==> src/rtl/des_rd_resp_split.sv <==
// Forwards AR reads, queues per-burst task context in order, and splits each R burst into one task per beat.
// R beat to task output takes one cycle; the R channel stalls whenever the output register is held by out_ready_i.
module des_rd_resp_split #(
  parameter int CTX_DEPTH = 8,
  parameter int TILE_ID   = 0,
  parameter int TASK_W    = 32,
  parameter int SUBTYPE_W = 4,
  parameter int SLOT_W    = 4
) (
  input  logic                        clk,
  input  logic                        rstn,
  input  logic                        req_valid_i,
  output logic                        req_ready_o,
  input  logic [31:0]                 req_araddr_i,
  input  logic [2:0]                  req_arsize_i,
  input  logic [7:0]                  req_arlen_i,
  input  logic [TASK_W-1:0]           req_task_i,
  input  logic [SUBTYPE_W-1:0]        req_subtype_i,
  input  logic                        req_mark_last_i,
  input  logic [SLOT_W-1:0]           req_cq_slot_i,
  output logic                        m_arvalid_o,
  input  logic                        m_arready_i,
  output logic [31:0]                 m_araddr_o,
  output logic [2:0]                  m_arsize_o,
  output logic [7:0]                  m_arlen_o,
  input  logic                        m_rvalid_i,
  output logic                        m_rready_o,
  input  logic [63:0]                 m_rdata_i,
  input  logic                        m_rlast_i,
  output logic                        out_valid_o,
  input  logic                        out_ready_i,
  output logic [TASK_W-1:0]           out_task_o,
  output logic [SUBTYPE_W-1:0]        out_subtype_o,
  output logic [SLOT_W-1:0]           out_cq_slot_o,
  output logic [63:0]                 out_data_o,
  output logic [7:0]                  out_word_id_o,
  output logic                        out_last_o,
  output logic [$clog2(CTX_DEPTH):0]  ctx_count_o,
  output logic                        err_o
);

  localparam int PTR_W = $clog2(CTX_DEPTH);
  localparam int CNT_W = PTR_W + 1;

  logic [TASK_W-1:0]    task_mem [CTX_DEPTH];
  logic [SUBTYPE_W-1:0] sub_mem  [CTX_DEPTH];
  logic [SLOT_W-1:0]    slot_mem [CTX_DEPTH];
  logic                 mark_mem [CTX_DEPTH];
  logic [7:0]           len_mem  [CTX_DEPTH];
  logic [2:0]           size_mem [CTX_DEPTH];

  logic [PTR_W-1:0] wr_ptr_q, wr_ptr_d, rd_ptr_q, rd_ptr_d;
  logic [CNT_W-1:0] ctx_count_q, ctx_count_d;
  logic [7:0]       beat_cnt_q, beat_cnt_d;
  logic             err_q, err_d;

  logic                 out_valid_q, out_valid_d;
  logic [TASK_W-1:0]    out_task_q, out_task_d;
  logic [SUBTYPE_W-1:0] out_sub_q, out_sub_d;
  logic [SLOT_W-1:0]    out_slot_q, out_slot_d;
  logic [63:0]          out_data_q, out_data_d;
  logic [7:0]           out_wid_q, out_wid_d;
  logic                 out_last_q, out_last_d;

  logic ctx_full, ctx_empty, push, pop, beat_acc, beat_use, at_len;

  logic [31:0] unused_tile;
  assign unused_tile = 32'(TILE_ID);

  // Full/empty come from the registered count, so a pop never frees a slot in the same cycle.
  assign ctx_full  = (ctx_count_q == CNT_W'(CTX_DEPTH));
  assign ctx_empty = (ctx_count_q == '0);

  assign m_arvalid_o = req_valid_i & ~ctx_full;
  assign req_ready_o = m_arready_i & ~ctx_full;
  assign m_araddr_o  = req_araddr_i;
  assign m_arsize_o  = req_arsize_i;
  assign m_arlen_o   = req_arlen_i;
  assign push        = m_arvalid_o & m_arready_i;

  assign m_rready_o = rstn & (~out_valid_q | out_ready_i);
  assign beat_acc   = m_rvalid_i & m_rready_o;
  assign beat_use   = beat_acc & ~ctx_empty;
  assign at_len     = (beat_cnt_q == len_mem[rd_ptr_q]);
  assign pop        = beat_use & m_rlast_i;

  always_comb begin
    wr_ptr_d    = push ? wr_ptr_q + 1'b1 : wr_ptr_q;
    rd_ptr_d    = pop ? rd_ptr_q + 1'b1 : rd_ptr_q;
    ctx_count_d = ctx_count_q;
    case ({push, pop})
      2'b10:   ctx_count_d = ctx_count_q + 1'b1;
      2'b01:   ctx_count_d = ctx_count_q - 1'b1;
      default: ctx_count_d = ctx_count_q;
    endcase

    beat_cnt_d = beat_cnt_q;
    if (beat_use) beat_cnt_d = m_rlast_i ? 8'd0 : beat_cnt_q + 8'd1;

    // Length mismatch in either direction, or a beat with no owning request.
    err_d = err_q | (beat_acc & ctx_empty) | (beat_use & (m_rlast_i ^ at_len));

    out_valid_d = out_valid_q;
    out_task_d  = out_task_q;
    out_sub_d   = out_sub_q;
    out_slot_d  = out_slot_q;
    out_data_d  = out_data_q;
    out_wid_d   = out_wid_q;
    out_last_d  = out_last_q;
    if (beat_use) begin
      out_valid_d = 1'b1;
      out_task_d  = task_mem[rd_ptr_q];
      out_sub_d   = sub_mem[rd_ptr_q];
      out_slot_d  = slot_mem[rd_ptr_q];
      out_data_d  = (size_mem[rd_ptr_q] == 3'd3) ? m_rdata_i : {32'h0, m_rdata_i[31:0]};
      out_wid_d   = beat_cnt_q;
      out_last_d  = mark_mem[rd_ptr_q] & at_len;
    end else if (out_ready_i) begin
      out_valid_d = 1'b0;
    end
  end

  always_ff @(posedge clk) begin
    if (push) begin
      task_mem[wr_ptr_q] <= req_task_i;
      sub_mem[wr_ptr_q]  <= req_subtype_i;
      slot_mem[wr_ptr_q] <= req_cq_slot_i;
      mark_mem[wr_ptr_q] <= req_mark_last_i;
      len_mem[wr_ptr_q]  <= req_arlen_i;
      size_mem[wr_ptr_q] <= req_arsize_i;
    end
  end

  always_ff @(posedge clk) begin
    if (!rstn) begin
      wr_ptr_q    <= '0;
      rd_ptr_q    <= '0;
      ctx_count_q <= '0;
      beat_cnt_q  <= '0;
      err_q       <= 1'b0;
      out_valid_q <= 1'b0;
      out_task_q  <= '0;
      out_sub_q   <= '0;
      out_slot_q  <= '0;
      out_data_q  <= '0;
      out_wid_q   <= '0;
      out_last_q  <= 1'b0;
    end else begin
      wr_ptr_q    <= wr_ptr_d;
      rd_ptr_q    <= rd_ptr_d;
      ctx_count_q <= ctx_count_d;
      beat_cnt_q  <= beat_cnt_d;
      err_q       <= err_d;
      out_valid_q <= out_valid_d;
      out_task_q  <= out_task_d;
      out_sub_q   <= out_sub_d;
      out_slot_q  <= out_slot_d;
      out_data_q  <= out_data_d;
      out_wid_q   <= out_wid_d;
      out_last_q  <= out_last_d;
    end
  end

  assign out_valid_o   = out_valid_q;
  assign out_task_o    = out_task_q;
  assign out_subtype_o = out_sub_q;
  assign out_cq_slot_o = out_slot_q;
  assign out_data_o    = out_data_q;
  assign out_word_id_o = out_wid_q;
  assign out_last_o    = out_last_q;
  assign ctx_count_o   = ctx_count_q;
  assign err_o         = err_q;

endmodule

==> config.mk <==
export PLATFORM = ihp-sg13g2
export DESIGN_NAME = des_rd_resp_split
export DESIGN_NICKNAME = d
export VERILOG_FILES = /design/src/rtl/des_rd_resp_split.sv
export SDC_FILE = /design/constraint.sdc
export NUM_CORES = 1
export LEC_CHECK = 0
export BUFFER_PORTS_ARGS = -buffer_cell sg13g2_buf_2
export CORE_ASPECT_RATIO = 0.7
export CORE_MARGIN = 24
export CORE_UTILIZATION = 31
export CTS_BUF_LIST = sg13g2_buf_8
export CTS_CLUSTER_SIZE = 7
export DETAILED_ROUTE_END_ITERATION = 8
export PLACE_DENSITY_LB_ADDON = 0.1
export SLEW_MARGIN = 20
export SYNTH_ARGS = -nofsm -noshare
export SYNTH_HDL_FRONTEND = slang
export SYNTH_SLANG_ARGS = --single-unit
==> constraint.sdc <==
create_clock -name clk -period 4.1 [get_ports clk]
set_input_delay 0.615 -clock clk [delete_from_list [all_inputs] [get_ports clk]]
set_output_delay 0.615 -clock clk [all_outputs]
set_load 0.005 [all_outputs]
# After elaboration in Yosys (flattened, before gate mapping)

Memory sizes are Yosys's and may differ from the RTL's. A register that Yosys moved wholly into a read port is not among the register bits.
Cells that the tools add are included.

Register bits after elaboration: 93
Bits in writable memories: 416
Input port bits: 155
Output and inout port bits: 165
Logic and storage cells: 61
Memories kept: 6

Add/sub/neg operators: 5
Equal/unequal tests: 5
Multiplexer cells: 13
Bitwise operators: 17
Reductions and logical operators: 6

Memory list:

| memory   | words | width | read ports | clocked after Yosys merged registers in | wr ports | line | text |
|---|---|---|---|---|---|---|---|
| task_mem | 8     | 32    | 1          | 1                                       | 1        | 45   | `logic [TASK_W-1:0] task_mem [CTX_DEPTH];` |
| len_mem  | 8     | 8     | 1          | 1                                       | 1        | 49   | `logic [7:0] len_mem [CTX_DEPTH];` |
| slot_mem | 8     | 4     | 1          | 1                                       | 1        | 47   | `logic [SLOT_W-1:0] slot_mem [CTX_DEPTH];` |
| sub_mem  | 8     | 4     | 1          | 1                                       | 1        | 46   | `logic [SUBTYPE_W-1:0] sub_mem [CTX_DEPTH];` |
| size_mem | 8     | 3     | 1          | 1                                       | 1        | 50   | `logic [2:0] size_mem [CTX_DEPTH];` |
| mark_mem | 8     | 1     | 1          | 1                                       | 1        | 48   | `logic mark_mem [CTX_DEPTH];` |

Operators with widths:

| cell                  | number |
|---|---|
| $mux W64              | 1 |
| $mux W3               | 6 |
| $and A1 B1 Y1         | 10 |
| $add A8 B1 Y8 const B | 1 |
| $eq A8 B8 Y1          | 1 |
| $mux W8               | 1 |
| $pmux W4 S2           | 1 |
| $add A3 B1 Y3 const B | 2 |
| $add A4 B1 Y4 const B | 1 |
| $eq A4 B4 Y1 const B  | 1 |
| $logic_not A4 Y1      | 1 |
| $mux W1               | 4 |
| $reduce_bool A2 Y1    | 2 |
| $sub A4 B1 Y4 const B | 1 |
| $eq A3 B2 Y1 const B  | 1 |
| $logic_not A1 Y1      | 3 |
| $not A1 Y1            | 3 |
| $or A1 B1 Y1          | 3 |
| $eq A2 B1 Y1 const B  | 1 |
| $eq A2 B2 Y1 const B  | 1 |
| $xor A1 B1 Y1         | 1 |

# Longest topological paths before layout

Gate-level depths: netlist (run 1).

Depth after elaboration: 8
Depth in mapped cells: 10
Depth with buffers taken out: 6

# Least setup slack after synthesis (run 1)

Ideal clock, no wire load.

Path kind: input port to output port
Start point: input port rstn
End point: output port m_rready_o
Arrival time: 1194 ps
Data required time: 3485 ps
Setup slack: 2291 ps
Stages: 6
Path buffers: 4
Path through: buf_2 > inv_2 > buf_4 > buf_1 > buf_1 > nor2_1

Longest elaborated chain between the ends: 1

RTL lines:

| what            | line | text |
|---|---|---|
| start, declared | 11   | `input logic rstn,` |
| $and A1 B1 Y1   | 81   | `assign m_rready_o = rstn & (~out_valid_q \| out_ready_i);` |
| end, declared   | 27   | `output logic m_rready_o,` |

No other way between the ends.

# Worst setup path in the final report (run 1)

Start point: input port m_arready_i
End point: memory sub_mem[0][1]

Longest elaborated chain between the ends: 3

RTL lines:

| what                          | line | text |
|---|---|---|
| start, declared               | 22   | `input logic m_arready_i,` |
| $and A1 B1 Y1                 | 79   | `assign push = m_arvalid_o & m_arready_i;` |
| $mux W1                       | 124  | `if (push) begin` |
| $mux W1 (not written as such) | 126  | `sub_mem[wr_ptr_q] <= req_subtype_i;` |
| end, declared                 | 46   |  |

No other way between the ends.

==> results of run 1 <==
-- cell usage after synthesis (5+ instances only) --
master    instances
mux2_1          439
buf_4            28
xnor2_1           5
buf_1           143
xor2_1           18
buf_2            36
nor3_1            6
nand3b_1          8
mux4_1           96
nand2b_1         42
nand3_1          10
a22oi_1          33
nor2_1           93
dfrbpq_1        552
nand2_1         126
and2_1            5
buf_8            32
inv_1             5
a21oi_1         124
-- stage by stage --
stage,util [%],cell area [sq um],worst slack (ps)
floorplan,-,49700,2290
global placement,34.9,50700,1420
global route,36.4,53000,1700
finish,36.4,53000,1910
detailed placement,34.9,50700,1460
CTS,36.4,53000,1820
-- kinds of logic (layout without fill, tap and decap cells) --
kind of cell	after synthesis	after routing
compound gates	164	164
simple gates	307	307
other cells	1	552
mux	535	535
xor+xnor	23	23
flops	552	552
buf+inv	245	533
-- layer usage --
| layer | wire, microns | share of wire, % | GRT usage [%] | vias up |
|---|---|---|---|---|
| Metal3 | 46400 | 51 | 11.8 | 60 |
| Metal1 | - | - | - | 8063 |
| Metal4 | 320 | 0.35 | 0.0265 | 0 |
| Metal5 | 0 | 0 | 0 | - |
| Metal2 | 44300 | 49 | 13.3 | 6669 |
-- sequential cells by signal (all words and copies together), names as in the netlist, named ones only --
signal	count
task_mem	256
len_mem	64
ctx_count_o	4
err_o	1
out_valid_o	1
mark_mem	8
out_subtype_o	4
beat_cnt_q	8
wr_ptr_q	3
rd_ptr_q	3
out_data_o	64
out_word_id_o	8
sub_mem	32
out_task_o	32
out_last_o	1
size_mem	24
out_cq_slot_o	4
slot_mem	32
-- power groups by stage --
stage               clock network, mW  registers [mW]  logic (mW)
global placement                    0            8.15       0.841
finish                           3.17            8.08       0.837
CTS                              3.25            8.09       0.850
global route                     3.46            8.12       0.936
detailed placement                  0            8.16       0.844
floorplan                           0            8.08       0.669
-- cell type report --
class | instances | area, sq um | area share (%)
sequential | 552 | 27000 | 51.0
clock inverter | 1 | 5.44 | 0.0103
multi-input combinational | 1029 | 16000 | 30.3
clock buffer | 97 | 2290 | 4.31
timing repair buffer | 429 | 3610 | 6.81
inverter | 6 | 34.5 | 0.0650
tie | 552 | 4010 | 7.55
-- how the worst max path moves through the flow --
stage	to	cells past startpoint	slack (ps)	startpoint
floorplan	m_rready_o	6	2290	rstn
global placement	task_mem[0][4]$_DFFE_PP_	8	1420	m_arready_i
detailed placement	task_mem[0][4]$_DFFE_PP_	8	1460	m_arready_i
CTS	err_o$_SDFF_PN0_	8	1820	flip-flop
global route	out_last_o$_SDFFE_PN0P_	8	1700	flip-flop
finish	sub_mem[0][1]$_DFFE_PP_	8	1910	m_arready_i
-- worst max-delay path, stage by stage --
cell and delay [ps]:
buf_2 60, nand2_1 110, a21oi_2 160, nand2b_2 100, nor3_1 680, buf_2 350, buf_2 200, mux2_1 180
==> results.cfg, run 1 <==
[status]
status = complete, but fails checks
violations = fanout limit

[logic_synthesis]
synth_xor_area_share_pct = 0.731
ys_seq_area_share_pct = 59.2
synth-compound-area-share_pct = 3.45
netlist_area_sq_um = 45700
synth.ff_latch_count = 552
synth_comb_area_leader = multiplexers
yosysTopAreaCell = dfrbpq_1
synth_top_area_share_pct = 59.2
syn_avg_cell_area_sq_um = 25.0
synth_cells = 1827
synthFlopType = dfrbpq_1
synth-simple-area-share_pct = 5.50
ys_warn_count = 1
synth.distinct_cells = 34
muxShareOfSynthArea_pct = 25.5
synth_area_leaders = dfrbpq_1, mux2_1, mux4_1, a21oi_1, buf_1

[global_route]
grt_pass1_wl_microns = 134000
track_usage_pct = 6.27
grt_start_max_net_pins = 17
overflow = 0
antenna_found_initial = 0
grt_pass1_vias = 17200

[floorplanning]
start_util_pct = 31.4
taps = 0
floorplan.rows = 84
die_area_sq_um = 187000
core_sq_um = 146000
die_w_microns = 507
ios = 320
die_y_microns = 369

[worst_setup_path]
reg2reg_slack_ps = 1940
cp.arrival_ps = 2450
crit_type = in -> reg
ff2ff_path_depth = 8
r2r_end = err_o$_SDFF_PN0_
crit_required_ps = 4360
cp-end-kind = flip-flop
worst_setup_path_start_kind = input pin
cp_max_fo = 8

[clock_tree]
postCtsHoldBufs = 0
cts_resized = 0
cts_setup_buffers = 0
cts_tree = done
htree_levels = 4
clkLatencyLatePin_ps = 380
cts.sinks = 552
clock_path_buffers = 3
clk_pin_slew_ps = 30
cts_root_buf = buf_8
cts_buffers = 96

[timing]
fmax_ghz = 0.457
finalHoldViolations = 0
rsz0062_at_grt = false
hold_ws_ps = 296
finalCriticalPeriod_ps = 2190
setup_tns_ps = 0
drv_fanout = 1
fin_crit_sh_pct = 53.4
slew_headroom_pct = 65.1
finalSetupViolCount = 0
drv_slew = 0
fin_worst_skew_ps = 7.44
tightestPinTransition_ps = 874

[drt]
drc = 0
post_drt_wl_per_cell_microns = 34.1
drtIter0Drc = 410
vias = 14800
routed_wl_microns = 91000
dr.pass1.iters = 4
viasPerCell = 5.55
final_antenna_net_count = 0

[finish]
stdcell_count = 2666
antenna_cells = 0
nFillCells = 8913
fin_nets = 2821
layout_common_cells = dfrbpq_1, tiehi, mux2_1, buf_2, buf_1
area_growth_pct = 16.2
drive_gt1_share_pct = 14.1

[hold_path]
hold_class = reg -> reg
hold_end = out_data_o[10]$_SDFFE_PN0P_
hold_path.startpoint = out_data_o[10]$_SDFFE_PN0P_
hold_depth = 2

[run]
maxCapViolCount = 0

[power]
seq_power_share_pct = 66.9
power_mw = 12.1
clockPowerShare_pct = 26.2
p_sw_mw = 1.94
internal-power_mw = 10.1
power_leakage_nw = 6070
pwr-share-comb_pct = 6.9
switching_share_pct = 16.0
ir_drop_mv = 4.94
p_per_area_nw_per_um2 = 228

[placement]
dp.cells = 2568
hpwl_microns = 69500
portBuffers = 255
place_congestion = 0.506
No activity file was read; power rests on OpenSTA's default activity.
==> run 2: changes to the inputs <==
Settings changed: ABC_AREA from default to 1.
Clock period 4.1 ns to 1.8 ns, I/O delays scaled along.
==> results.cfg, run 2 <==
[floorplanning]
taps = 0
core_sq_um = 149000
die_w_microns = 511
die_y_microns = 372
start_util_pct = 31.3
floorplan.rows = 85
ios = 320
die_area_sq_um = 190000

[finish]
area_growth_pct = 19.6
fin_nets = 3973
multi_input_area_sq_um = 15700
largest_register_ffs = 256
regMostFlops = task_mem
seqCellArea_sq_um = 27000
nFillCells = 9615
layout_common_cells = nand2_1, tiehi, dfrbpq_1, o21ai_1, buf_2
antenna_cells = 0
final_common_cell = nand2_1
drive_gt1_share_pct = 12.4

[worst_setup_path]
path_buf_inv = 2
worst_setup_path_start_kind = flip-flop
reg2reg_slack_ps = 120
crit_type = reg -> reg
crit_chain = buf_4, buf_2, a21oi_1, nand2_1, nand3_1, nand2_1, nand2_1, nand2_1, nand2_1, nor2_1, nand2_2, nand2_1, nand2_2, nand2_1, nand2_1, a21oi_1
cp.arrival_ps = 1930
cp-end-kind = flip-flop
crit_required_ps = 2050
cp_max_fo = 8
critPathMostFrequentCell = nand2_1
cpLargestDelayFamily = simple AND/OR/NAND/NOR gates
cpMaxStageDelayCell = dfrbpq_1
max_stage_delay_ps = 280

[power]
power_mw = 28.1
power_leakage_nw = 6030
p_per_area_nw_per_um2 = 504
ir_drop_mv = 9.65

[clock_tree]
cts_buffers = 96
cts.sinks = 552
clock_path_buffers = 3
cts_root_buf = buf_8
clkLatencyLatePin_ps = 390
cts_tree = done
htree_levels = 4
clk_pin_slew_ps = 30

[placement]
place_congestion = 0.513
portBuffers = 255
hpwl_microns = 84600

[status]
violations = fanout limit
status = complete, but fails checks

[logic_synthesis]
synth.ff_latch_count = 552
ys_seq_area_share_pct = 58.1
ys_warn_count = 1
synth.distinct_cells = 29
netlist_area_sq_um = 46600
netlist_top_cells_count = nand2_1, dfrbpq_1, o21ai_1, nand3_1, a21oi_1
yosysTopAreaCell = dfrbpq_1
synth_top_area_share_pct = 58.1
yosysMostFrequentCell = nand2_1
synth_area_leaders = dfrbpq_1, o21ai_1, nand2_1, nand3_1, a21oi_1
synth_cells = 2789
syn_avg_cell_area_sq_um = 16.7
synthFlopType = dfrbpq_1

[drt]
viasPerCell = 5.49
final_antenna_net_count = 0
routed_wl_microns = 110000
drc = 0
post_drt_wl_per_cell_microns = 28.7
drtIter0Drc = 679
vias = 21000
dr.pass1.iters = 5

[global_route]
grt_pass1_wl_microns = 163000
grt_pass1_vias = 22200
track_usage_pct = 7.32
antenna_found_initial = 0
overflow = 0
grt_start_max_net_pins = 17

[timing]
finalHoldViolations = 0
drv_fanout = 1
fmax_ghz = 0.595
fin_crit_sh_pct = 93.3
finalCriticalPeriod_ps = 1680
setup_tns_ps = 0
finalSetupViolCount = 0
drv_slew = 0
slew_headroom_pct = 88.4
tightestPinTransition_ps = 291
fin_worst_skew_ps = 10.7

[hold_path]
hold_class = in -> reg

[run]
maxCapViolCount = 0
run 2: cell types whose count changed in the layout (fill, tap and decap cells not counted), sizes merged, moves of 13 or more:
| cell | change |
|---|---|
| a221oi | +13 |
| inv | +138 |
| o21ai | +528 |
| mux2 | -439 |
| nand2b | +115 |
| nand2 | +490 |
| nor2 | -35 |
| mux4 | -96 |
| a21oi | +57 |
| dlygate4sd3 | +29 |
| nand3 | +212 |
| buf | +177 |
| xor2 | -18 |
run 2: final timing paths:
path	start	end	cells after the start
setup / recovery	flip-flop	err_o$_SDFF_PN0_	16
hold / removal	m_rdata_i[56]	out_data_o[56]$_SDFFE_PN0P_	3
setup reg to reg	flip-flop	err_o$_SDFF_PN0_	16
hold reg to reg	out_data_o[18]$_SDFFE_PN0P_	out_data_o[18]$_SDFFE_PN0P_	2
run 2: per-layer routing:
metal   routed length (microns)  vias up  global-route usage (%)  share of wire [%]
Metal2                    54500     9554                    16.1                 50
Metal4                     1270        0                  0.0328                1.2
Metal1                        -    11200                       -                  -
Metal3                    53800      225                    13.4                 49
Metal5                        0        -                       0                  0
run 2: worst reg2reg max path, stage by stage (launching register included):
cell	delay [ps]
dfrbpq_1	280
buf_4	180
buf_2	130
a21oi_1	90
nand2_1	40
nand3_1	130
nand2_1	70
nand2_1	50
nand2_1	40
nand2_1	60
nor2_1	100
nand2_2	90
nand2_1	50
nand2_2	80
nand2_1	50
nand2_1	50
a21oi_1	60
run 2: kinds of logic after synthesis:
| group | count (synthesis) | synth area share, % |
|---|---|---|
| AND/OR/NAND/NOR | 1082 | 18.6 |
| AO/OA/AOI/OAI | 755 | 15.0 |
| flip-flops | 552 | 58.1 |
| buffers and inverters | 399 | 8.31 |
| other | 1 | 0.0156 |
run 2: power by group:
| group | total (mW) | internal [mW] | switching (mW) |
|---|---|---|---|
| Clock | 7.22 | 3.96 | 3.25 |
| Combinational | 2.24 | 0.960 | 1.28 |
| Sequential | 18.6 | 18.2 | 0.403 |
| Total | 28.1 | 23.1 | 4.93 |
run 2: what timing repair did:
item	4_1_cts	5_1_grt
cloned	0	0
endpoints found under the hold margin	23	6
hold buffers	23	6
endpoints found under the setup margin	2	45
pin swaps	0	5
gates resized for setup	1	25
setup buffers	0	6
run 2: layout make-up:
class | instances | share of cell area [%]
clock buffers | 97 | 4.11
tie cells | 552 | 7.20
multi-input cells | 1837 | 28.1
repair buffers | 635 | 10.5
inverters | 144 | 1.48
flip-flops and latches | 552 | 48.6
clock inverters | 1 | 0.00978
run 2: stage by stage:
stage | area [sq um] | util [%] | setup WS, ps | hold WS (ps) | std cells
global route | 55700 | 37.4 | -4.34 | 0.412 | 3818
global placement | 52700 | 35.4 | -80.0 | 274 | 3685
finish | 55700 | 37.4 | 120 | 70.6 | 3818
detailed placement | 52700 | 35.4 | -98.2 | 278 | 3685
CTS | 55400 | 37.2 | 19.8 | 1.60 | 3806
floorplan | 50600 | - | 505 | 265 | 3340
